This run uses the ASAP7 PDK with modified .lib files. The gates' delay, capacitance and power values were changed, so the results differ from those of the original ASAP7. The other PDK files (.lef, .gds, wire RC) are unchanged.

$ cat src/rtl/dmem_arbiter_if.sv
// rtl/dmem_arbiter_if.sv - requester port bundle for the data memory arbiter
interface dmem_arbiter_if #(
    parameter int AW = 32,
    parameter int DW = 32
);
    logic          req;
    logic          we;
    logic [AW-1:0] addr;
    logic [DW-1:0] wdata;
    logic          gnt;
    logic          done;
    logic [DW-1:0] rdata;
    logic          err;

    modport master (output req, we, addr, wdata, input gnt, done, rdata, err);
    modport slave  (input req, we, addr, wdata, output gnt, done, rdata, err);
endinterface

$ cat src/rtl/dmem_arbiter.sv
// rtl/dmem_arbiter.sv - two-requester sequencer for a single-port 1-cycle-read data memory
// Optional address range check: DMEM_ARB_RANGE_CHECK_EN
module dmem_arbiter #(
    parameter int AW       = 32,
    parameter int DW       = 32,
    parameter int DEPTH    = 1024,
    parameter int ARB_MODE = 0
) (
    input  logic           clk,
    input  logic           rst,
    dmem_arbiter_if.slave  a,
    dmem_arbiter_if.slave  b,
    output logic           mem_cs,
    output logic           mem_rd,
    output logic           mem_wr,
    output logic [AW-1:0]  mem_addr,
    output logic [DW-1:0]  mem_wdata,
    input  logic [DW-1:0]  mem_rdata
);
`ifdef DMEM_ARB_RANGE_CHECK_EN
    localparam bit RANGE_CHK = 1'b1;
`else
    localparam bit RANGE_CHK = 1'b0;
`endif

    typedef enum logic [1:0] {IDLE, ISSUE, RESP} state_t;

    state_t        state, state_n;
    logic          last_b, last_b_n;
    logic          cur_b, cur_b_n;
    logic          cur_we, cur_we_n;
    logic          cur_bad, cur_bad_n;
    logic          cs_n, rd_n, wr_n;
    logic [AW-1:0] addr_n;
    logic [DW-1:0] wdata_n;
    logic          a_gnt_q, a_gnt_n, b_gnt_q, b_gnt_n;
    logic          a_done_q, a_done_n, b_done_q, b_done_n;
    logic          a_err_q, a_err_n, b_err_q, b_err_n;
    logic [DW-1:0] a_rdata_q, a_rdata_n, b_rdata_q, b_rdata_n;

    logic          pick_b, win_we, win_bad;
    logic [AW-1:0] win_addr;
    logic [DW-1:0] win_wdata;

    always_comb begin
        // B wins only if A is idle, or on a round-robin tie when A went last
        pick_b    = b.req & (~a.req | ((ARB_MODE == 0) & ~last_b));
        win_we    = pick_b ? b.we    : a.we;
        win_addr  = pick_b ? b.addr  : a.addr;
        win_wdata = pick_b ? b.wdata : a.wdata;
        win_bad   = RANGE_CHK && (win_addr >= AW'(DEPTH));
    end

    always_comb begin
        state_n   = state;
        last_b_n  = last_b;
        cur_b_n   = cur_b;
        cur_we_n  = cur_we;
        cur_bad_n = cur_bad;
        cs_n      = mem_cs;
        rd_n      = mem_rd;
        wr_n      = mem_wr;
        addr_n    = mem_addr;
        wdata_n   = mem_wdata;
        a_gnt_n   = 1'b0;
        b_gnt_n   = 1'b0;
        a_done_n  = 1'b0;
        b_done_n  = 1'b0;
        a_err_n   = 1'b0;
        b_err_n   = 1'b0;
        a_rdata_n = a_rdata_q;
        b_rdata_n = b_rdata_q;
        case (state)
            IDLE: begin
                if (a.req | b.req) begin
                    addr_n    = win_addr;
                    wdata_n   = win_wdata;
                    cs_n      = ~win_bad;
                    rd_n      = ~win_bad & ~win_we;
                    wr_n      = ~win_bad & win_we;
                    a_gnt_n   = ~pick_b;
                    b_gnt_n   = pick_b;
                    last_b_n  = pick_b;
                    cur_b_n   = pick_b;
                    cur_we_n  = win_we;
                    cur_bad_n = win_bad;
                    state_n   = ISSUE;
                end
            end
            ISSUE: begin
                cs_n    = 1'b0;
                rd_n    = 1'b0;
                wr_n    = 1'b0;
                state_n = RESP;
            end
            RESP: begin
                if (cur_b) begin
                    b_done_n = 1'b1;
                    b_err_n  = cur_bad;
                    if (cur_bad)      b_rdata_n = '0;
                    else if (!cur_we) b_rdata_n = mem_rdata;
                end else begin
                    a_done_n = 1'b1;
                    a_err_n  = cur_bad;
                    if (cur_bad)      a_rdata_n = '0;
                    else if (!cur_we) a_rdata_n = mem_rdata;
                end
                state_n = IDLE;
            end
            default: state_n = IDLE;
        endcase
    end

    always_ff @(posedge clk or posedge rst) begin
        if (rst) begin
            state     <= IDLE;
            last_b    <= 1'b1;
            cur_b     <= 1'b0;
            cur_we    <= 1'b0;
            cur_bad   <= 1'b0;
            mem_cs    <= 1'b0;
            mem_rd    <= 1'b0;
            mem_wr    <= 1'b0;
            mem_addr  <= '0;
            mem_wdata <= '0;
            a_gnt_q   <= 1'b0;
            b_gnt_q   <= 1'b0;
            a_done_q  <= 1'b0;
            b_done_q  <= 1'b0;
            a_err_q   <= 1'b0;
            b_err_q   <= 1'b0;
            a_rdata_q <= '0;
            b_rdata_q <= '0;
        end else begin
            state     <= state_n;
            last_b    <= last_b_n;
            cur_b     <= cur_b_n;
            cur_we    <= cur_we_n;
            cur_bad   <= cur_bad_n;
            mem_cs    <= cs_n;
            mem_rd    <= rd_n;
            mem_wr    <= wr_n;
            mem_addr  <= addr_n;
            mem_wdata <= wdata_n;
            a_gnt_q   <= a_gnt_n;
            b_gnt_q   <= b_gnt_n;
            a_done_q  <= a_done_n;
            b_done_q  <= b_done_n;
            a_err_q   <= a_err_n;
            b_err_q   <= b_err_n;
            a_rdata_q <= a_rdata_n;
            b_rdata_q <= b_rdata_n;
        end
    end

    assign a.gnt   = a_gnt_q;
    assign b.gnt   = b_gnt_q;
    assign a.done  = a_done_q;
    assign b.done  = b_done_q;
    assign a.err   = a_err_q;
    assign b.err   = b_err_q;
    assign a.rdata = a_rdata_q;
    assign b.rdata = b_rdata_q;
endmodule

$ cat src/flat_wrapper.sv
// flat-port wrapper written by rule: the top's interface ports become plain ports
module dmem_arbiter_flat 
#(
    parameter int AW       = 32,
    parameter int DW       = 32,
    parameter int DEPTH    = 1024,
    parameter int ARB_MODE = 0
)
  (clk, rst, mem_cs, mem_rd, mem_wr, mem_addr, mem_wdata, mem_rdata, a_req, a_we, a_addr, a_wdata, a_gnt, a_done, a_rdata, a_err, b_req, b_we, b_addr, b_wdata, b_gnt, b_done, b_rdata, b_err);
  dmem_arbiter_if #(.AW(AW), .DW(DW)) a_i ();
  dmem_arbiter_if #(.AW(AW), .DW(DW)) b_i ();
  input  logic clk;
  input  logic rst;
  output logic mem_cs;
  output logic mem_rd;
  output logic mem_wr;
  output logic [AW-1:0] mem_addr;
  output logic [DW-1:0] mem_wdata;
  input  logic [DW-1:0] mem_rdata;
  input wire logic [$bits(a_i.req)-1:0] a_req;
  input wire logic [$bits(a_i.we)-1:0] a_we;
  input wire logic [$bits(a_i.addr)-1:0] a_addr;
  input wire logic [$bits(a_i.wdata)-1:0] a_wdata;
  output wire logic [$bits(a_i.gnt)-1:0] a_gnt;
  output wire logic [$bits(a_i.done)-1:0] a_done;
  output wire logic [$bits(a_i.rdata)-1:0] a_rdata;
  output wire logic [$bits(a_i.err)-1:0] a_err;
  input wire logic [$bits(b_i.req)-1:0] b_req;
  input wire logic [$bits(b_i.we)-1:0] b_we;
  input wire logic [$bits(b_i.addr)-1:0] b_addr;
  input wire logic [$bits(b_i.wdata)-1:0] b_wdata;
  output wire logic [$bits(b_i.gnt)-1:0] b_gnt;
  output wire logic [$bits(b_i.done)-1:0] b_done;
  output wire logic [$bits(b_i.rdata)-1:0] b_rdata;
  output wire logic [$bits(b_i.err)-1:0] b_err;
  assign a_i.req = a_req;
  assign a_i.we = a_we;
  assign a_i.addr = a_addr;
  assign a_i.wdata = a_wdata;
  assign a_gnt = a_i.gnt;
  assign a_done = a_i.done;
  assign a_rdata = a_i.rdata;
  assign a_err = a_i.err;
  assign b_i.req = b_req;
  assign b_i.we = b_we;
  assign b_i.addr = b_addr;
  assign b_i.wdata = b_wdata;
  assign b_gnt = b_i.gnt;
  assign b_done = b_i.done;
  assign b_rdata = b_i.rdata;
  assign b_err = b_i.err;
  dmem_arbiter #(.AW(AW), .DW(DW), .DEPTH(DEPTH), .ARB_MODE(ARB_MODE)) u_core (.clk(clk), .rst(rst), .a(a_i), .b(b_i), .mem_cs(mem_cs), .mem_rd(mem_rd), .mem_wr(mem_wr), .mem_addr(mem_addr), .mem_wdata(mem_wdata), .mem_rdata(mem_rdata));
endmodule
$ cat config.mk
export PLATFORM = asap7
export DESIGN_NAME = dmem_arbiter_flat
export DESIGN_NICKNAME = d
export VERILOG_FILES = /design/src/rtl/dmem_arbiter_if.sv /design/src/rtl/dmem_arbiter.sv /design/src/flat_wrapper.sv
export SDC_FILE = /design/constraint.sdc
export NUM_CORES = 1
export LEC_CHECK = 0
export ABC_AREA = 1
export ABC_CLOCK_PERIOD_IN_PS = 1590
export BUFFER_PORTS_ARGS = -buffer_cell BUFx2_ASAP7_75t_R
export CORE_AREA = 1 1 17.7 17.9
export CORNER = TC
export DETAILED_ROUTE_END_ITERATION = 7
export DIE_AREA = 0 0 18.7 18.9
export PLACE_DENSITY = 0.71
export SYNTH_ARGS = -nofsm -noshare
export SYNTH_HDL_FRONTEND = slang
export SYNTH_SLANG_ARGS = --single-unit
export TC_NLDM_LIB_FILES = /design/modified/asap7sc7p5t_AO_RVT_TT_nldm_211120.lib /design/modified/asap7sc7p5t_INVBUF_RVT_TT_nldm_220122.lib /design/modified/asap7sc7p5t_OA_RVT_TT_nldm_211120.lib /design/modified/asap7sc7p5t_SIMPLE_RVT_TT_nldm_211120.lib /design/modified/asap7sc7p5t_SEQ_RVT_TT_nldm_220123.lib
$ cat constraint.sdc
# times in ps, capacitances in fF
create_clock -name clk -period 1590 [get_ports clk]
set_input_delay 79.5 -clock clk [delete_from_list [all_inputs] [get_ports clk]]
set_output_delay 79.5 -clock clk [all_outputs]
set_load 0.5 [all_outputs]
$ cat asap7_excerpts/config.mk
# From asap7/config.mk (excerpt)
# A value set with ?= is a default, which the design's own settings replace.
export DONT_USE_CELLS          = *x1p*_ASAP7* *xp*_ASAP7*
export DONT_USE_CELLS          += SDF* ICG*
export MIN_ROUTING_LAYER       ?= M2
export MIN_CLK_ROUTING_LAYER   ?= M4
export MAX_ROUTING_LAYER       ?= M7
$ cat asap7_excerpts/tech.lef
# From asap7/lef/asap7_tech_1x_201209.lef (excerpt)
LAYER M1
  TYPE ROUTING ;
  DIRECTION VERTICAL ;
  PITCH 0.036 ;
  WIDTH 0.018 ;
END M1
LAYER M2
  TYPE ROUTING ;
  DIRECTION HORIZONTAL ;
  WIDTH 0.018 ;
  PITCH 0.045 0.036 ;
END M2
LAYER M3
  TYPE ROUTING ;
  DIRECTION VERTICAL ;
  PITCH 0.036 ;
  WIDTH 0.018 ;
END M3
LAYER M4
  TYPE ROUTING ;
  DIRECTION HORIZONTAL ;
  PITCH 0.048 ;
  WIDTH 0.024 ;
END M4
LAYER M5
  TYPE ROUTING ;
  DIRECTION VERTICAL ;
  PITCH 0.048 ;
  WIDTH 0.024 ;
END M5
LAYER M6
  TYPE ROUTING ;
  DIRECTION HORIZONTAL ;
  PITCH 0.064 ;
  WIDTH 0.032 ;
END M6
LAYER M7
  TYPE ROUTING ;
  DIRECTION VERTICAL ;
  PITCH 0.064 ;
  WIDTH 0.032 ;
  TYPE ROUTING ;
  DIRECTION VERTICAL ;
END M7
# From asap7/lef/asap7sc7p5t_28_R_1x_220121a.lef (excerpt)
SITE asap7sc7p5t
  CLASS CORE ;
  SIZE 0.054 BY 0.270 ;
END asap7sc7p5t
$ cat asap7_excerpts/setRC.tcl
# From asap7/setRC.tcl (excerpt)
# Resistance in kohm and capacitance in fF, per um of wire. Final timing uses extracted values instead.
set_layer_rc -layer M2 -resistance 4.62311E-02 -capacitance 1.84542E-01
set_layer_rc -layer M3 -resistance 3.63251E-02 -capacitance 1.53955E-01
set_layer_rc -layer M4 -resistance 2.03083E-02 -capacitance 1.89434E-01
set_layer_rc -layer M5 -resistance 1.93005E-02 -capacitance 1.71593E-01
set_layer_rc -layer M6 -resistance 1.18619E-02 -capacitance 1.76146E-01
set_layer_rc -layer M7 -resistance 1.25311E-02 -capacitance 1.47030E-01
set_wire_rc -signal -resistance 3.23151E-02 -capacitance 1.73323E-01
set_wire_rc -clock -resistance 5.13971E-02 -capacitance 1.44549E-01
$ cat asap7_excerpts/modified/cells.lib
/* modified .lib: these are not the original PDK's values */
/* Excerpt of the modified library that the flow read. Cells: for some kinds of gate, the type with
   the most instances after synthesis of the first run. Some cells of the worst setup path after
   layout of the first run are included. Some of that path's arcs have their delay table, with only
   the index points near the path's slews and loads. Further tables are examples, with their first
   few index points only. All files have the units and conditions of the first. Everything else is
   left out. */
/* /design/modified/asap7sc7p5t_AO_RVT_TT_nldm_211120.lib (modified) */
library (asap7sc7p5t_AO_RVT_TT_nldm_211120) {
  delay_model : table_lookup;
  capacitive_load_unit (1,ff);
  leakage_power_unit : "1pW";
  time_unit : "1ps";
  voltage_unit : "1V";
  nom_voltage : 0.7;
  lu_table_template (delay_template_7x7_x1) {
    variable_1 : input_net_transition;
    variable_2 : total_output_net_capacitance;
  }
  cell (AOI21x1_ASAP7_75t_R) {
    area : 0.11664;
    leakage_power () {
      value : 123.15;
    }
    pin (Y) {
      direction : output;
      function : "(!A1 * !B) + (!A2 * !B)";
      timing () {
        related_pin : "A1";
        timing_sense : negative_unate;
        timing_type : combinational;
        cell_rise (delay_template_7x7_x1) {
          index_1 ("5, 10");
          index_2 ("0.36, 0.72, 1.44");
          values ( \
            "4.93439, 5.85719, 7.63032", \
            "5.68758, 6.60162, 8.38536" \
          );
        }
      }
    }
    pin (A1) {
      direction : input;
      capacitance : 1.20152;
    }
    pin (A2) {
      direction : input;
      capacitance : 1.04035;
    }
    pin (B) {
      direction : input;
      capacitance : 1.22512;
    }
  }
}
/* /design/modified/asap7sc7p5t_INVBUF_RVT_TT_nldm_220122.lib (modified) */
library (asap7sc7p5t_INVBUF_RVT_TT_nldm_211120) {
  lu_table_template (delay_template_7x7_x1) {
    variable_1 : input_net_transition;
    variable_2 : total_output_net_capacitance;
  }
  power_lut_template (power_template_7x7_x1) {
    variable_1 : input_transition_time;
    variable_2 : total_output_net_capacitance;
  }
  cell (BUFx2_ASAP7_75t_R) {
    area : 0.0729;
    leakage_power () {
      value : 88.6769;
    }
    pin (Y) {
      direction : output;
      function : "A";
    }
    pin (A) {
      direction : input;
      capacitance : 0.502222;
    }
  }
  cell (BUFx3_ASAP7_75t_R) {
    area : 0.08748;
    pin (Y) {
      direction : output;
      function : "A";
      timing () {
        related_pin : "A";
        timing_sense : positive_unate;
        timing_type : combinational;
        cell_rise (delay_template_7x7_x1) {
          index_1 ("80, 160, 320");
          index_2 ("23.04, 46.08, 92.16");
          values ( \
            "42.7326, 63.4496, 104.948", \
            "49.3769, 70.1672, 111.839", \
            "58.1165, 78.7848, 120.282" \
          );
        }
      }
    }
    pin (A) {
      direction : input;
      capacitance : 0.591815;
    }
  }
  cell (INVx1_ASAP7_75t_R) {
    area : 0.04374;
    leakage_power () {
      value : 60.3674;
    }
    pin (Y) {
      direction : output;
      function : "!A";
      timing () {
        related_pin : "A";
        timing_sense : negative_unate;
        timing_type : combinational;
        cell_rise (delay_template_7x7_x1) {
          index_1 ("5, 10, 20");
          index_2 ("0.72, 1.44");
          values ( \
            "6.56179, 9.34919", \
            "8.26439, 11.0351", \
            "11.0135, 14.5052" \
          );
        }
      }
      internal_power () {
        related_pin : "A";
        rise_power (power_template_7x7_x1) {
          index_1 ("5, 10");
          index_2 ("0.72, 1.44, 2.88");
          values ( \
            "0.0887505, 0.0910726, 0.0926414", \
            "0.084853, 0.0870437, 0.0877146" \
          );
        }
      }
    }
    pin (A) {
      direction : input;
      capacitance : 0.551736;
    }
  }
}
/* /design/modified/asap7sc7p5t_OA_RVT_TT_nldm_211120.lib (modified) */
library (asap7sc7p5t_OA_RVT_TT_nldm_211120) {
  lu_table_template (delay_template_7x7_x1) {
    variable_1 : input_net_transition;
    variable_2 : total_output_net_capacitance;
  }
  power_lut_template (power_template_7x7_x1) {
    variable_1 : input_transition_time;
    variable_2 : total_output_net_capacitance;
  }
  cell (OAI21x1_ASAP7_75t_R) {
    area : 0.11664;
    leakage_power () {
      value : 88.2536;
    }
    pin (Y) {
      direction : output;
      function : "(!A1 * !A2) + (!B)";
      timing () {
        related_pin : "A1";
        timing_sense : negative_unate;
        timing_type : combinational;
        cell_rise (delay_template_7x7_x1) {
          index_1 ("10, 20, 40");
          index_2 ("0.72, 1.44, 2.88, 5.76, 11.52, 23.04, 46.08");
          values ( \
            "8.29402, 10.3089, 14.2929, 22.0991, 37.7374, 68.9015, 131.183", \
            "10.4966, 12.6161, 16.614, 24.41, 39.9795, 71.1767, 133.41", \
            "13.6452, 16.4427, 21.2044, 29.1917, 44.621, 75.6938, 138.002" \
          );
        }
      }
      internal_power () {
        related_pin : "B";
        when : "(!A1 * A2)";
        rise_power (power_template_7x7_x1) {
          index_1 ("5, 10, 20");
          index_2 ("0.72, 1.44");
          values ( \
            "0.43182, 0.436458", \
            "0.419242, 0.427642", \
            "0.413776, 0.416231" \
          );
        }
      }
    }
    pin (A1) {
      direction : input;
      capacitance : 0.967788;
    }
    pin (A2) {
      direction : input;
      capacitance : 0.828672;
    }
    pin (B) {
      direction : input;
      capacitance : 1.0881;
    }
  }
}
/* /design/modified/asap7sc7p5t_SIMPLE_RVT_TT_nldm_211120.lib (modified) */
library (asap7sc7p5t_SIMPLE_RVT_TT_nldm_211120) {
  lu_table_template (delay_template_7x7_x1) {
    variable_1 : input_net_transition;
    variable_2 : total_output_net_capacitance;
  }
  cell (AND2x2_ASAP7_75t_R) {
    area : 0.08748;
    leakage_power () {
      value : 91.3695;
    }
    pin (Y) {
      direction : output;
      function : "(A * B)";
      timing () {
        related_pin : "A";
        timing_sense : positive_unate;
        timing_type : combinational;
        cell_rise (delay_template_7x7_x1) {
          index_1 ("5, 10");
          index_2 ("1.44, 2.88, 5.76");
          values ( \
            "13.3427, 15.8031, 20.0777", \
            "14.1744, 16.6274, 20.9185" \
          );
        }
      }
    }
    pin (A) {
      direction : input;
      capacitance : 0.45916;
    }
    pin (B) {
      direction : input;
      capacitance : 0.500006;
    }
  }
  cell (NAND2x1_ASAP7_75t_R) {
    area : 0.08748;
    leakage_power () {
      value : 93.0602;
    }
    pin (Y) {
      direction : output;
      function : "(!A) + (!B)";
      timing () {
        related_pin : "A";
        timing_sense : negative_unate;
        timing_type : combinational;
        cell_rise (delay_template_7x7_x1) {
          index_1 ("5, 10, 20");
          index_2 ("0.72, 1.44");
          values ( \
            "6.64134, 8.53843", \
            "7.7392, 9.69856", \
            "10.0804, 12.0029" \
          );
        }
      }
    }
    pin (A) {
      direction : input;
      capacitance : 0.92087;
    }
    pin (B) {
      direction : input;
      capacitance : 0.921008;
    }
  }
  cell (NOR2x1_ASAP7_75t_R) {
    area : 0.08748;
    leakage_power () {
      value : 86.9866;
    }
    pin (Y) {
      direction : output;
      function : "(!A * !B)";
      timing () {
        related_pin : "B";
        timing_sense : negative_unate;
        timing_type : combinational;
        cell_fall (delay_template_7x7_x1) {
          index_1 ("80, 160, 320");
          index_2 ("0.72, 1.44, 2.88");
          values ( \
            "17.1601, 22.0664, 29.8387", \
            "22.9289, 29.6237, 40.1979", \
            "30.9108, 40.0217, 54.1325" \
          );
        }
      }
    }
    pin (A) {
      direction : input;
      capacitance : 1.1816;
    }
    pin (B) {
      direction : input;
      capacitance : 1.20027;
    }
  }
  cell (TIEHIx1_ASAP7_75t_R) {
    area : 0.04374;
    leakage_power () {
      value : 0.552405;
    }
    pin (H) {
      direction : output;
      function : "1";
    }
  }
}
/* /design/modified/asap7sc7p5t_SEQ_RVT_TT_nldm_220123.lib (modified) */
library (asap7sc7p5t_SEQ_RVT_TT_nldm_220123) {
  lu_table_template (delay_template_7x7) {
    variable_1 : input_net_transition;
    variable_2 : total_output_net_capacitance;
  }
  power_lut_template (passive_power_template_7x1) {
    variable_1 : input_transition_time;
  }
  cell (DFFASRHQNx1_ASAP7_75t_R) {
    area : 0.37908;
    leakage_power () {
      value : 193.332;
    }
    pin (QN) {
      direction : output;
      function : "IQN";
      timing () {
        related_pin : "CLK";
        timing_sense : non_unate;
        timing_type : rising_edge;
        cell_fall (delay_template_7x7) {
          index_1 ("5, 10, 20");
          index_2 ("1.44, 2.88");
          values ( \
            "58.7143, 67.8883", \
            "60.4565, 69.6349", \
            "63.8491, 73.0293" \
          );
        }
      }
    }
    pin (CLK) {
      direction : input;
      capacitance : 0.50456;
      internal_power () {
        when : "(!D * !RESETN * !SETN * !QN)";
        rise_power (passive_power_template_7x1) {
          index_1 ("5, 10, 20");
          values ( \
            "0.264344, 0.261467, 0.256636" \
          );
        }
      }
    }
    pin (D) {
      direction : input;
      capacitance : 0.61223;
    }
    pin (RESETN) {
      direction : input;
      capacitance : 0.806371;
    }
    pin (SETN) {
      direction : input;
      capacitance : 1.1766;
    }
    ff (IQN,IQNN) {
      clear : "!SETN";
      clocked_on : "CLK";
      next_state : "!D";
      preset : "!RESETN";
    }
  }
}
# results with the modified .lib
## Word-level counts from Yosys, hierarchy flattened

Cells that the tools add are included.
W data, S select, Z words.

- Register bits: 140
- Input port bits: 166
- Output and inout bits: 137
- Word-level logic and storage cells: 53

- Equal/unequal tests: 3
- Mux-type cells: 20
- Bitwise logic cells: 9
- Reductions and logical operators: 6

Operators by type and width:

| cell | count |
|---|---|
| $mux W32 | 3 |
| $mux W1 | 12 |
| $not A1 Y1 | 6 |
| $pmux W1 S2 | 3 |
| $reduce_and A3 Y1 | 2 |
| $pmux W2 S2 | 1 |
| $reduce_and A2 Y1 | 2 |
| $eq A2 B1 Y1 const B | 1 |
| $eq A2 B2 Y1 const B | 1 |
| $logic_not A2 Y1 | 1 |
| $mux W2 | 1 |
| $ne A2 B1 Y1 const B | 1 |
| $or A1 B1 Y1 | 2 |
| $reduce_bool A2 Y1 | 1 |
| $and A1 B1 Y1 | 1 |

## Logic depth before layout (Yosys ltp)

Gate-level depths: netlist of the first run.

- Depth after elaboration: 7
- Depth in mapped cells: 8
- Gate-level depth less buffers: 5

## Worst setup path before layout of the first run

OpenSTA, ideal clock, no wires.

- Path kind: flip-flop to flip-flop
- From: register u_core.state[0]
- To: register u_core.mem_addr[10]
- Library setup time: 19.2 ps
- Data arrival time: 168.2 ps
- Data required time: 1570.8 ps
- Path slack: 1402.7 ps
- Stages on the path, launching flop included: 9
- Buffers on the path: 3
- Clock period less this slack: 187.3 ps
- Cell sequence: DFFASRHQNx1 NAND2x1 AOI21x1 BUFx6f INVx3 BUFx6f BUFx12f NAND2x1 OAI21x1

- Word-level cells in the longest chain between the ends: 2

RTL lines:

| element | RTL line | RTL |
|---|---|---|
| start: declaration | dmem_arbiter.sv:28 | `state_t state, state_n;` |
| start signal: assignment | dmem_arbiter.sv:135 | `state <= state_n;` |
| $logic_not A2 Y1 | dmem_arbiter.sv:73 | `case (state)` |
| $reduce_and A2 Y1 (no line) | n/a |  |
| end signal: assignment | dmem_arbiter.sv:143 | `mem_addr <= addr_n;` |
| end: declaration | dmem_arbiter.sv:16 | `output logic [AW-1:0] mem_addr,` |

Every way passes these cells.
A chain may end at the register's enable or synchronous reset.

## Worst setup path after layout of the first run

- From: register u_core.last_b
- To: register u_core.mem_addr[27]

- Word-level cells in the longest chain between the ends: 4

RTL lines:

| element | RTL line | RTL |
|---|---|---|
| start: declaration | dmem_arbiter.sv:29 | `logic last_b, last_b_n;` |
| start signal: assignment | dmem_arbiter.sv:136 | `last_b <= last_b_n;` |
| $not A1 Y1 | dmem_arbiter.sv:47 | `pick_b = b.req & (~a.req \| ((ARB_MODE == 0) & ~last_b));` |
| $or A1 B1 Y1 | dmem_arbiter.sv:47 |  |
| $and A1 B1 Y1 | dmem_arbiter.sv:47 |  |
| $mux W32 | dmem_arbiter.sv:49 | `win_addr = pick_b ? b.addr : a.addr;` |

Every way passes these cells.

## Use of the excerpt's cells after synthesis of the first run

Instances and area:

| cell type | count | total area (sq um) |
|---|---|---|
| OAI21x1 | 260 | 30.326 |
| INVx1 | 174 | 7.611 |
| DFFASRHQNx1 | 140 | 53.071 |
| NAND2x1 | 74 | 6.474 |
| NOR2x1 | 66 | 5.774 |
| BUFx2 | 32 | 2.333 |
| BUFx3 | 10 | 0.875 |
| AOI21x1 | 3 | 0.350 |
| AND2x2 | 2 | 0.175 |
| TIEHIx1 | 1 | 0.044 |
| types not in the excerpt (9) | 23 | 3.033 |
| total | 785 | 110.064 |

## Slew, load and delay along the final worst setup path of the first run

Extracted parasitics: loads include the wires, and delays are computed at the effective capacitance, not at the whole load.

- Path kind: flip-flop to flip-flop
- Launch clock arrival: 53.8 ps

Arcs:

| cell type | pins | transitions | input wire delay (ps) | input slew (ps) | load (fF) | cell delay (ps) |
|---|---|---|---|---|---|---|
| DFFASRHQNx1 | CLK -> QN | rise -> fall | 0.0 | 10.6 | 2.05 | 64.4 |
| OAI21x1 | A1 -> Y | fall -> rise | 0.3 | 33.2 | 39.58 | 114.3 |
| BUFx3 | A -> Y | rise -> rise | 3.2 | 257.3 | 56.34 | 71.0 |
| NOR2x1 | B -> Y | rise -> fall | 24.6 | 149.1 | 1.06 | 25.2 |
| OAI21x1 | A1 -> Y | fall -> rise | 0.1 | 28.3 | 0.72 | 11.8 |

- Data arrival time: 368.7 ps
- Data required time: 1622.5 ps
- Path slack: 1253.9 ps

# results with the modified .lib
==> flow_summary.yaml, run 1 <==
run_status:
  status: "finished clean"
die:
  dieHeight_microns: 18.90
  die-area_sq_um: 353.4
  count_of_boundary_i_o_pins: 303
  placeableCoreArea_sq_um: 278.4
  die_width_microns: 18.70
  initial_utilization_pct: 39.53
  placement_rows: 62
route:
  vias: 8257
  antenna_left: 0
  drt_drc_violations_left: 0
  postRouteWirelength_microns: 2593
  dr.first_iter.drc_count: 157
  detail_route.vias_per_cell: 6.171
  dr.pass1.iters: 2
  avgRoutedWirePerCell_microns: 1.938
pwr:
  leakage_nw: 62.98
  p_per_area_nw_per_um2: 4145
  power.total_mw: 0.5928
  max_ir_drop_vdd_uv: 1894
setup_path:
  crit_arrival_ps: 369
  kind_of_cell_adding_the_most_delay_to_the_critical_path: "compound AO/OA/AOI/OAI gates"
  critPathSlowestCell: "OAI21x1_ASAP7_75t_R"
  timing.critical_path.cells: "OAI21x1 -> BUFx3 -> NOR2x1 -> OAI21x1"
  critical_path.n_buffers_inverters: 1
  critPathCaptureType: "register"
  worst-setup-path-type: "register to register"
  critPathMaxFanout: 40
  crit_start_category: "register"
  most_repeated_library_cell_on_the_critical_path: "OAI21x1_ASAP7_75t_R"
  endpoint_required_time_on_the_critical_path_ps: 1623
  critical_path.max_stage_delay_ps: 114
finish:
  number_of_filler_cells_placed_in_the_layout: 1534
  design.final.nets: 1367
  leading_cell_type_in_the_layout_fill_and_taps_excluded: "BUFx2_ASAP7_75t_R"
  antennaDiodeCount: 0
  synthToLayoutAreaGrowth_pct: 29.94
  final_cell_mix: "300 x BUFx2_ASAP7_75t_R, 260 x OAI21x1_ASAP7_75t_R, 172 x INVx1_ASAP7_75t_R"
  area_occupied_by_multi_input_gates_sq_um: 44.24
  ff_latch_area_sq_um: 53.07
  drive_above_1_share_pct: 29.16
timing:
  tns_ps: 0
  tmin_final_ps: 336.1
  worstMarginPinSlew_ps: 259.3
  slew-limit-headroom_pct: 18.96
  post-route-period-util_pct: 21.14
  finClkSkew_ps: 3.866
  max_freq_ghz: 2.975
  final_number_of_hold_violating_endpoints: 0
  unrepaired_setup_endpoints_after_global_routing: "no"
  max_transition_viols_final: 0
  finalSetupViolations: 0
grt:
  overflow: 0
  grtUsageTotal_pct: 9.130
  via_count_of_the_first_global_routing_pass: 8049
  grt_max_degree: 72
  grt_first_pass_wirelength_microns: 4119
synthesis:
  synth_comb_area_leader: "compound AO/OA/AOI/OAI gates"
  synth_fa_ha_area_share_pct: 0
  synth_cells: 785
  synth-seq-cells: 140
  post_synth_num_cell_types: 19
  post_synth_and_or_nand_nor_area_fraction_pct: 12.08
  post_synth_instance_area_sq_um: 110.1
  synth_compound_gate_area_share_pct: 28.11
  yosysWarnings: 1
  synth-seq-area-share_pct: 48.22
  fraction_of_synthesized_cell_area_in_xor_and_xnor_cells_pct: 0
  post_synthesis_area_per_instance_sq_um: 0.1402
cts:
  cts_max_path_buffers: 2
  cts.root.buffer_cell: "BUFx4_ASAP7_75t_R"
  cts-buffers-inserted: 17
  cts_post_setup_buffers_inserted: 0
  htree_levels: 4
  postCtsResizedCells: 0
  clk_latency_ps: 54
  post_cts_hold_buffer_count: 0
  cts.clk_slew.worst_paths_ps: 12
  cts_num_sinks: 140
  cts_tree: "done"
flow_run:
  max_cap_viol_count: 0
placement:
  placement.io_buffers: 300
  gp_routability_congestion: 0.5508
  hpwlAfterDp_microns: 1898
hold_path:
  holdCritPathClass: "input port to register"
## power by group
part / switching, mW / internal (mW)
logic: 0.169 / 0.131
clock network: 0.0451 / 0.0503
registers: 0.0155 / 0.182
total: 0.230 / 0.363
## worst min-delay path, delay by kind of cell
family | cells | cell delay (ps)
buffers and inverters | 1 | 10
AOI/OAI and AO/OA | 2 | 13
## stage by stage
| stage | setup WS (ps) | util [%] | std cells | cell area, sq um | hold WS, ps |
|---|---|---|---|---|---|
| finish | 1254 | 51.37 | 1338 | 143.0 | 35.24 |
| global route | 1244 | 51.37 | 1338 | 143.0 | 31.58 |
| CTS | 1257 | 51.37 | 1338 | 143.0 | 33.76 |
| detailed placement | 1222 | 49.64 | 1306 | 138.2 | 58.27 |
| global placement | 1227 | 49.43 | 1304 | 137.6 | 57.93 |
| floorplan | 957.9 | - | 925 | 116.2 | 57.70 |
## synthesized netlist by cell type
master                   count  area share (%)
TIELOx1_ASAP7_75t_R          1           0.040
NOR2x1_ASAP7_75t_R          66             5.2
INVx1_ASAP7_75t_R          174             6.9
DFFASRHQNx1_ASAP7_75t_R    140              48
NAND2x1_ASAP7_75t_R         74             5.9
AND2x2_ASAP7_75t_R           2            0.16
INVx3_ASAP7_75t_R            1           0.066
BUFx12f_ASAP7_75t_R          2            0.48
BUFx2_ASAP7_75t_R           32             2.1
TIEHIx1_ASAP7_75t_R          1           0.040
NAND2x2_ASAP7_75t_R          2            0.26
BUFx6f_ASAP7_75t_R           5            0.66
OAI21x1_ASAP7_75t_R        260              28
BUFx3_ASAP7_75t_R           10            0.79
NAND3x2_ASAP7_75t_R          2            0.53
BUFx4f_ASAP7_75t_R           2            0.21
INVx2_ASAP7_75t_R            5            0.26
AO21x1_ASAP7_75t_R           3            0.24
AOI21x1_ASAP7_75t_R          3            0.32
## area by class of cell
class                   count  area share [%]
clock buffers              18           2.426
clock inverters            14          0.9379
inverters                 180           5.617
multi-input cells         412           30.93
flip-flops and latches    140           37.11
well taps                 124           2.528
tie cells                 142           4.343
repair buffers            308           16.11
## kinds of logic (layout without fill, tap and decap cells)
kind of cell | count (synthesis) | count (layout)
buffers and inverters | 231 | 520
other | 2 | 142
DFF | 140 | 140
and+or+nand+nor | 146 | 146
AOI/OAI and AO/OA | 266 | 266
## state kept, by name (all words and copies together), names as in the netlist
name	cells
u_core.mem_cs	1
u_core.a.rdata	32
u_core.mem_addr	32
u_core.cur_b	1
u_core.a.done	1
u_core.mem_rd	1
u_core.b.rdata	32
u_core.b.gnt	1
u_core.b.done	1
u_core.mem_wdata	32
u_core.cur_we	1
u_core.last_b	1
u_core.a.gnt	1
u_core.mem_wr	1
u_core.state	2
## metal layers
metal | global-route usage (%) | vias to the layer above | wire [microns]
M5 | 3.240 | 0 | 127
M4 | 6.135 | 146 | 414
M3 | 16.64 | 614 | 1170
M6 | 0 | 0 | 0
M1 | - | 3090 | -
M2 | 19.45 | 4407 | 881
M7 | 0 | - | 0
## path summary, 6_finish.rpt
check	startpoint	endpoint	slack [ps]	cells past startpoint
max in group asynchronous	rst	u_core.last_b	1383	3
setup reg to reg	u_core.last_b	u_core.mem_addr[27]	1254	4
setup / recovery	u_core.last_b	u_core.mem_addr[27]	1254	4
hold reg to reg	u_core.a.rdata[30]	u_core.a.rdata[30]	58	3
min in group asynchronous	rst	u_core.mem_addr[21]	41	2
hold / removal	a_addr[23]	u_core.mem_addr[23]	35	3
(Power assumes the default switching activity.)
==> run 2, diff against run 1 <==
Settings changed: ABC_CLOCK_PERIOD_IN_PS 1590 to 350.
Clock period 1590 ps to 350 ps, I/O delays scaled along.
# results with the modified .lib
==> run 2 against run 1 <==
The run now ends with negative hold slack unresolved. Sequential share of layout area decreased by 7.7 points. Register-to-register slack got worse by 1200 ps. Final area increased by 26%. Clock power increased to 4.8 times the previous value. Total power increased to 5.2 times the previous value. First-iteration DRC count increased by 3.8%. Core utilization increased by 13 points. Combinational power increased to 5.7 times the previous value. Hold slack got worse by 37 ps. Routed wire length increased by 30%. Non-clock buffer count increased by 504. Critical path type unchanged.
==> flow_summary.yaml, run 2 (synthesis gave the netlist of run 1 again) <==
die:
  die-area_sq_um: 353.4
  placeableCoreArea_sq_um: 278.4
  placement_rows: 62
  die_width_microns: 18.70
  dieHeight_microns: 18.90
  count_of_boundary_i_o_pins: 303
  initial_utilization_pct: 39.53
finish:
  drive_above_1_share_pct: 49.94
  synthToLayoutAreaGrowth_pct: 64.06
  design.final.nets: 1871
  final_cell_mix: "795 x BUFx2_ASAP7_75t_R, 260 x OAI21x1_ASAP7_75t_R, 172 x INVx1_ASAP7_75t_R"
  leading_cell_type_in_the_layout_fill_and_taps_excluded: "BUFx2_ASAP7_75t_R"
  antennaDiodeCount: 0
  stdcell_area_sq_um: 180.6
route:
  avgRoutedWirePerCell_microns: 1.830
  dr.first_iter.drc_count: 163
  dr.pass1.iters: 4
  drt-m2-wl_microns: 1046
  m3_length_microns: 1725
  detail_route.vias_per_cell: 5.977
  drt_drc_violations_left: 0
  antenna_left: 0
  dr_wl_m4_microns: 446
  vias: 11010
  postRouteWirelength_microns: 3370
timing:
  finClkSkew_ps: 3.426
  tmin_final_ps: 298.2
  worstMarginPinSlew_ps: 204.9
  tns_ps: 0
  slew-limit-headroom_pct: 35.96
  unrepaired_setup_endpoints_after_global_routing: "no"
  max_freq_ghz: 3.354
  post-route-period-util_pct: 85.19
  finalSetupViolations: 0
  final_number_of_hold_violating_endpoints: 1
  whs_ps: -1.562
  max_transition_viols_final: 0
placement:
  gp_routability_congestion: 0.5526
  hpwlAfterDp_microns: 1986
  postPlaceCellArea_sq_um: 139.0
  placement.io_buffers: 300
cts:
  postCtsResizedCells: 0
  cts.root.buffer_cell: "BUFx4_ASAP7_75t_R"
  post_cts_hold_buffer_count: 271
  cts_num_sinks: 140
  cts_max_path_buffers: 2
  htree_levels: 4
  cts_tree: "done"
  cts-buffers-inserted: 17
  clk_latency_ps: 53
  cts_post_setup_buffers_inserted: 0
  cts.clk_slew.worst_paths_ps: 11
grt:
  overflow: 0
  grt_first_pass_wirelength_microns: 4719
  via_count_of_the_first_global_routing_pass: 9817
  grt_max_degree: 67
  grtUsageTotal_pct: 10.34
hold_path:
  holdCritPathClass: "input port to async pin"
run_status:
  status: "complete, but fails checks"
  failed_checks: "negative hold slack"
setup_path:
  crit_start_category: "register"
  critPathMaxFanout: 46
  worstRegToRegCells: 7
  critPathCaptureType: "register"
  crit_arrival_ps: 333
  worst-setup-path-type: "register to register"
  endpoint_required_time_on_the_critical_path_ps: 385
flow_run:
  max_cap_viol_count: 0
pwr:
  max_ir_drop_vdd_uv: 11870
  power.total_mw: 3.079
  leakage_nw: 86.98
  p_per_area_nw_per_um2: 17050
==> run 2: metrics by stage <==
stage                     util, %  worst slack (ps)  hold slack, ps  cells
after floorplan                 -             55.22           18.95    925
after global placement      49.92             105.4           31.22   1315
after detailed placement    49.92             103.3           31.48   1315
after CTS                   58.99             81.34          -25.28   1618
after global routing        64.86             47.29          -1.211   1842
final                       64.86             51.83          -1.562   1842
==> run 2: metal layers <==
layer  up-vias  part of all wire, %  GRT usage [%]
M7           -                    0              0
M6           0                    0              0
M5           0                  4.5          3.444
M4         177                   13          5.420
M3         935                   51          21.15
M2        5801                   31          20.78
M1        4097                    -              -
==> run 2: final timing paths <==
kind | to | slack, ps | start
worst max-delay path | u_core.mem_addr[28] | 52 | u_core.state[0]
worst min-delay path | u_core.b.rdata[19] | -2 | rst
worst max register to register | u_core.mem_addr[28] | 52 | u_core.state[0]
worst min register to register | u_core.b.rdata[4] | 58 | u_core.b.rdata[4]
max in group asynchronous | u_core.mem_addr[2] | 229 | rst
min in group clk | u_core.a.rdata[8] | 4 | mem_rdata[8]
==> run 2: where the power goes <==
part / switching [mW] / total, mW / internal, mW
sequential: 0.0742 / 0.900 / 0.826
combinational: 0.878 / 1.72 / 0.843
clock: 0.219 / 0.457 / 0.238
total: 1.17 / 3.08 / 1.91
==> run 2: layout make-up <==
type | instances | area, sq um
fillers | 1217 | 97.85
clock inverters | 13 | 1.925
multi-input cells | 412 | 44.24
well taps | 124 | 3.616
inverters | 180 | 8.034
repair buffers | 812 | 59.91
clock buffers | 19 | 3.572
tie cells | 142 | 6.211
flip-flops and latches | 140 | 53.07
==> run 2: critical path, stage by stage (launching register included) <==
cell and delay [ps]:
DFFASRHQNx1_ASAP7_75t_R 84, NAND2x1_ASAP7_75t_R 17, AOI21x1_ASAP7_75t_R 44, BUFx6f_ASAP7_75t_R 32
OAI21x1_ASAP7_75t_R 20, BUFx2_ASAP7_75t_R 17, OAI21x1_ASAP7_75t_R 8, BUFx2_ASAP7_75t_R 13
==> run 3, diff against run 2 <==
Settings changed: GPL_TIMING_DRIVEN set to 0, SKIP_CTS_REPAIR_TIMING set to 1.
# results with the modified .lib
==> run 3 against run 2 <==
The run still ends with negative hold slack unresolved. Via count shrank 13%. Hold slack worse by 21 ps. Total power shrank 0.93%. Setup slack better by 75 ps. Largest cell class is now flip-flops and latches.
==> flow_summary.yaml, run 3 (synthesis gave the netlist of run 1 again) <==
timing:
  slew-limit-headroom_pct: 68.11
  worstMarginPinSlew_ps: 102.0
  max_freq_ghz: 4.484
  finalWorstSetupSlack_ps: 127.0
  max_transition_viols_final: 0
  tmin_final_ps: 223.0
  final_number_of_hold_violating_endpoints: 120
  tns_ps: 0
  whs_ps: -22.97
  finClkSkew_ps: 3.494
  unrepaired_setup_endpoints_after_global_routing: "no"
  finalSetupViolations: 0
  post-route-period-util_pct: 63.72
finish:
  ff_latch_area_sq_um: 53.07
  leading_cell_type_in_the_layout_fill_and_taps_excluded: "BUFx2_ASAP7_75t_R"
  number_of_filler_cells_placed_in_the_layout: 1442
  synthToLayoutAreaGrowth_pct: 52.59
  finalNonFillerCells: 1660
  stdcell_area_sq_um: 167.9
  area_occupied_by_multi_input_gates_sq_um: 44.24
  drive_above_1_share_pct: 43.95
  design.final.nets: 1690
  antennaDiodeCount: 0
  final_cell_mix: "609 x BUFx2_ASAP7_75t_R, 260 x OAI21x1_ASAP7_75t_R, 173 x INVx1_ASAP7_75t_R"
pwr:
  clockPowerShare_pct: 14.5
  max_ir_drop_vdd_uv: 9196
  pwr-share-seq_pct: 29.4
  cellInternalPower_mw: 1.911
  comb_power_share_pct: 56.1
  power.switching_fraction_pct: 37.34
  p_per_area_nw_per_um2: 18160
  power.net_switching_mw: 1.139
  leakage_nw: 80.57
route:
  drt_drc_violations_left: 0
  dr.pass1.iters: 4
  antenna_left: 0
  dr.first_iter.drc_count: 85
  postRouteWirelength_microns: 2991
  detail_route.vias_per_cell: 5.782
  avgRoutedWirePerCell_microns: 1.802
  vias: 9598
  drt-m2-wl_microns: 933
  dr_wl_m4_microns: 445
  m3_length_microns: 1476
hold_path:
  holdCritPathClass: "input port to register"
  min_from: "mem_rdata[13]"
setup_path:
  endpoint_required_time_on_the_critical_path_ps: 384
  timing.critical_path.cells: "NAND2x1 -> AOI21x1 -> BUFx6f -> BUFx6f -> BUFx6f -> OAI21x1 -> BUFx2 -> OAI21x1 -> BUFx2"
  critical_path.n_buffers_inverters: 5
  crit_path_start: "u_core.state[0]"
  critPathSlowestCell: "DFFASRHQNx1_ASAP7_75t_R"
  critical_path.max_stage_delay_ps: 85
  worst-setup-path-type: "register to register"
  r2r_setup_slack_ps: 127
  crit_arrival_ps: 257
  crit_start_category: "register"
  kind_of_cell_adding_the_most_delay_to_the_critical_path: "flip-flops"
  crit-reg2reg-launch: "u_core.state[0]"
  critPathCaptureType: "register"
  most_repeated_library_cell_on_the_critical_path: "BUFx6f_ASAP7_75t_R"
  critPathMaxFanout: 10
cts:
  cts_num_sinks: 140
  cts-buffers-inserted: 17
  cts_max_path_buffers: 2
  htree_levels: 4
  cts.root.buffer_cell: "BUFx4_ASAP7_75t_R"
  cts.clk_slew.worst_paths_ps: 12
  clk_latency_ps: 54
  cts_tree: "done"
die:
  die-area_sq_um: 353.4
  count_of_boundary_i_o_pins: 303
  placeableCoreArea_sq_um: 278.4
  placement_rows: 62
  die_width_microns: 18.70
  dieHeight_microns: 18.90
  initial_utilization_pct: 39.53
flow_run:
  max_cap_viol_count: 0
placement:
  gp_routability_congestion: 0.5641
  placement.io_buffers: 300
  place.detailed.instances: 1352
  dp_worst_setup_slack_ps: 145.5
  hpwlAfterDp_microns: 2180
  postPlaceCellArea_sq_um: 142.9
grt:
  via_count_of_the_first_global_routing_pass: 8250
  grt_first_pass_wirelength_microns: 4275
  grtUsageTotal_pct: 9.496
  grt_max_degree: 56
  overflow: 0
run_status:
  status: "complete, but fails checks"
  failed_checks: "negative hold slack"
==> run 3: changes by cell type in the layout (fill, tap and decap cells not counted), sizes merged <==
cell,previous run,this run
BUF,831,650
CKINVDC,3,1
INV,190,191
==> run 3: worst reg2reg max path: cells and delay by family, from the launching register on <==
| family | cells | stage delay (ps) |
|---|---|---|
| AND/OR/NAND/NOR | 1 | 18 |
| flip-flops | 1 | 85 |
| AO/OA/AOI/OAI | 3 | 27 |
| buffers and inverters | 5 | 75 |
==> run 3: final cells by class <==
type | count | area share, %
plain buffers | 51 | 2.795
clock buffers | 19 | 2.127
clock inverters | 12 | 0.7553
inverters | 180 | 4.775
multi-input cells | 412 | 26.34
flip-flops and latches | 140 | 31.60
well taps | 124 | 2.153
tie cells | 142 | 3.698
repair buffers | 580 | 25.76
==> run 3: layer usage <==
metal / global-route usage, % / share of wire [%] / vias up
M3: 17.69 / 49 / 630
M4: 6.850 / 15 / 152
M7: 0 / 0 / -
M2: 19.25 / 31 / 5082
M1: - / - / 3734
M6: 0 / 0 / 0
M5: 3.422 / 4.5 / 0
==> run 3: through the flow <==
| stage | power, mW | hold WS, ps | util, % |
|---|---|---|---|
| finish | 3.050 | -22.97 | 60.32 |
| global route | 3.174 | -25.43 | 60.32 |
| detailed placement | 2.345 | 31.04 | 51.33 |
| floorplan | 1.906 | 18.95 | - |
| CTS | 2.787 | -29.52 | 53.07 |
| global placement | 2.327 | 30.83 | 50.89 |
==> run 3: power groups by stage <==
stage | Combinational, mW | Sequential [mW] | Clock (mW)
final | 1.71 | 0.898 | 0.441
after global routing | 1.81 | 0.909 | 0.459
after CTS | 1.44 | 0.899 | 0.446
after detailed placement | 1.44 | 0.906 | 0
after global placement | 1.42 | 0.905 | 0
after floorplan | 1.01 | 0.898 | 0
==> run 3: worst paths after layout <==
check / to / depth (start not counted)
min in group asynchronous: u_core.b.rdata[21] / 6
setup reg to reg: u_core.mem_addr[5] / 9
hold / removal: u_core.b.rdata[13] / 3
max in group asynchronous: u_core.last_b / 7
setup / recovery: u_core.mem_addr[5] / 9
hold reg to reg: u_core.a.rdata[9] / 3
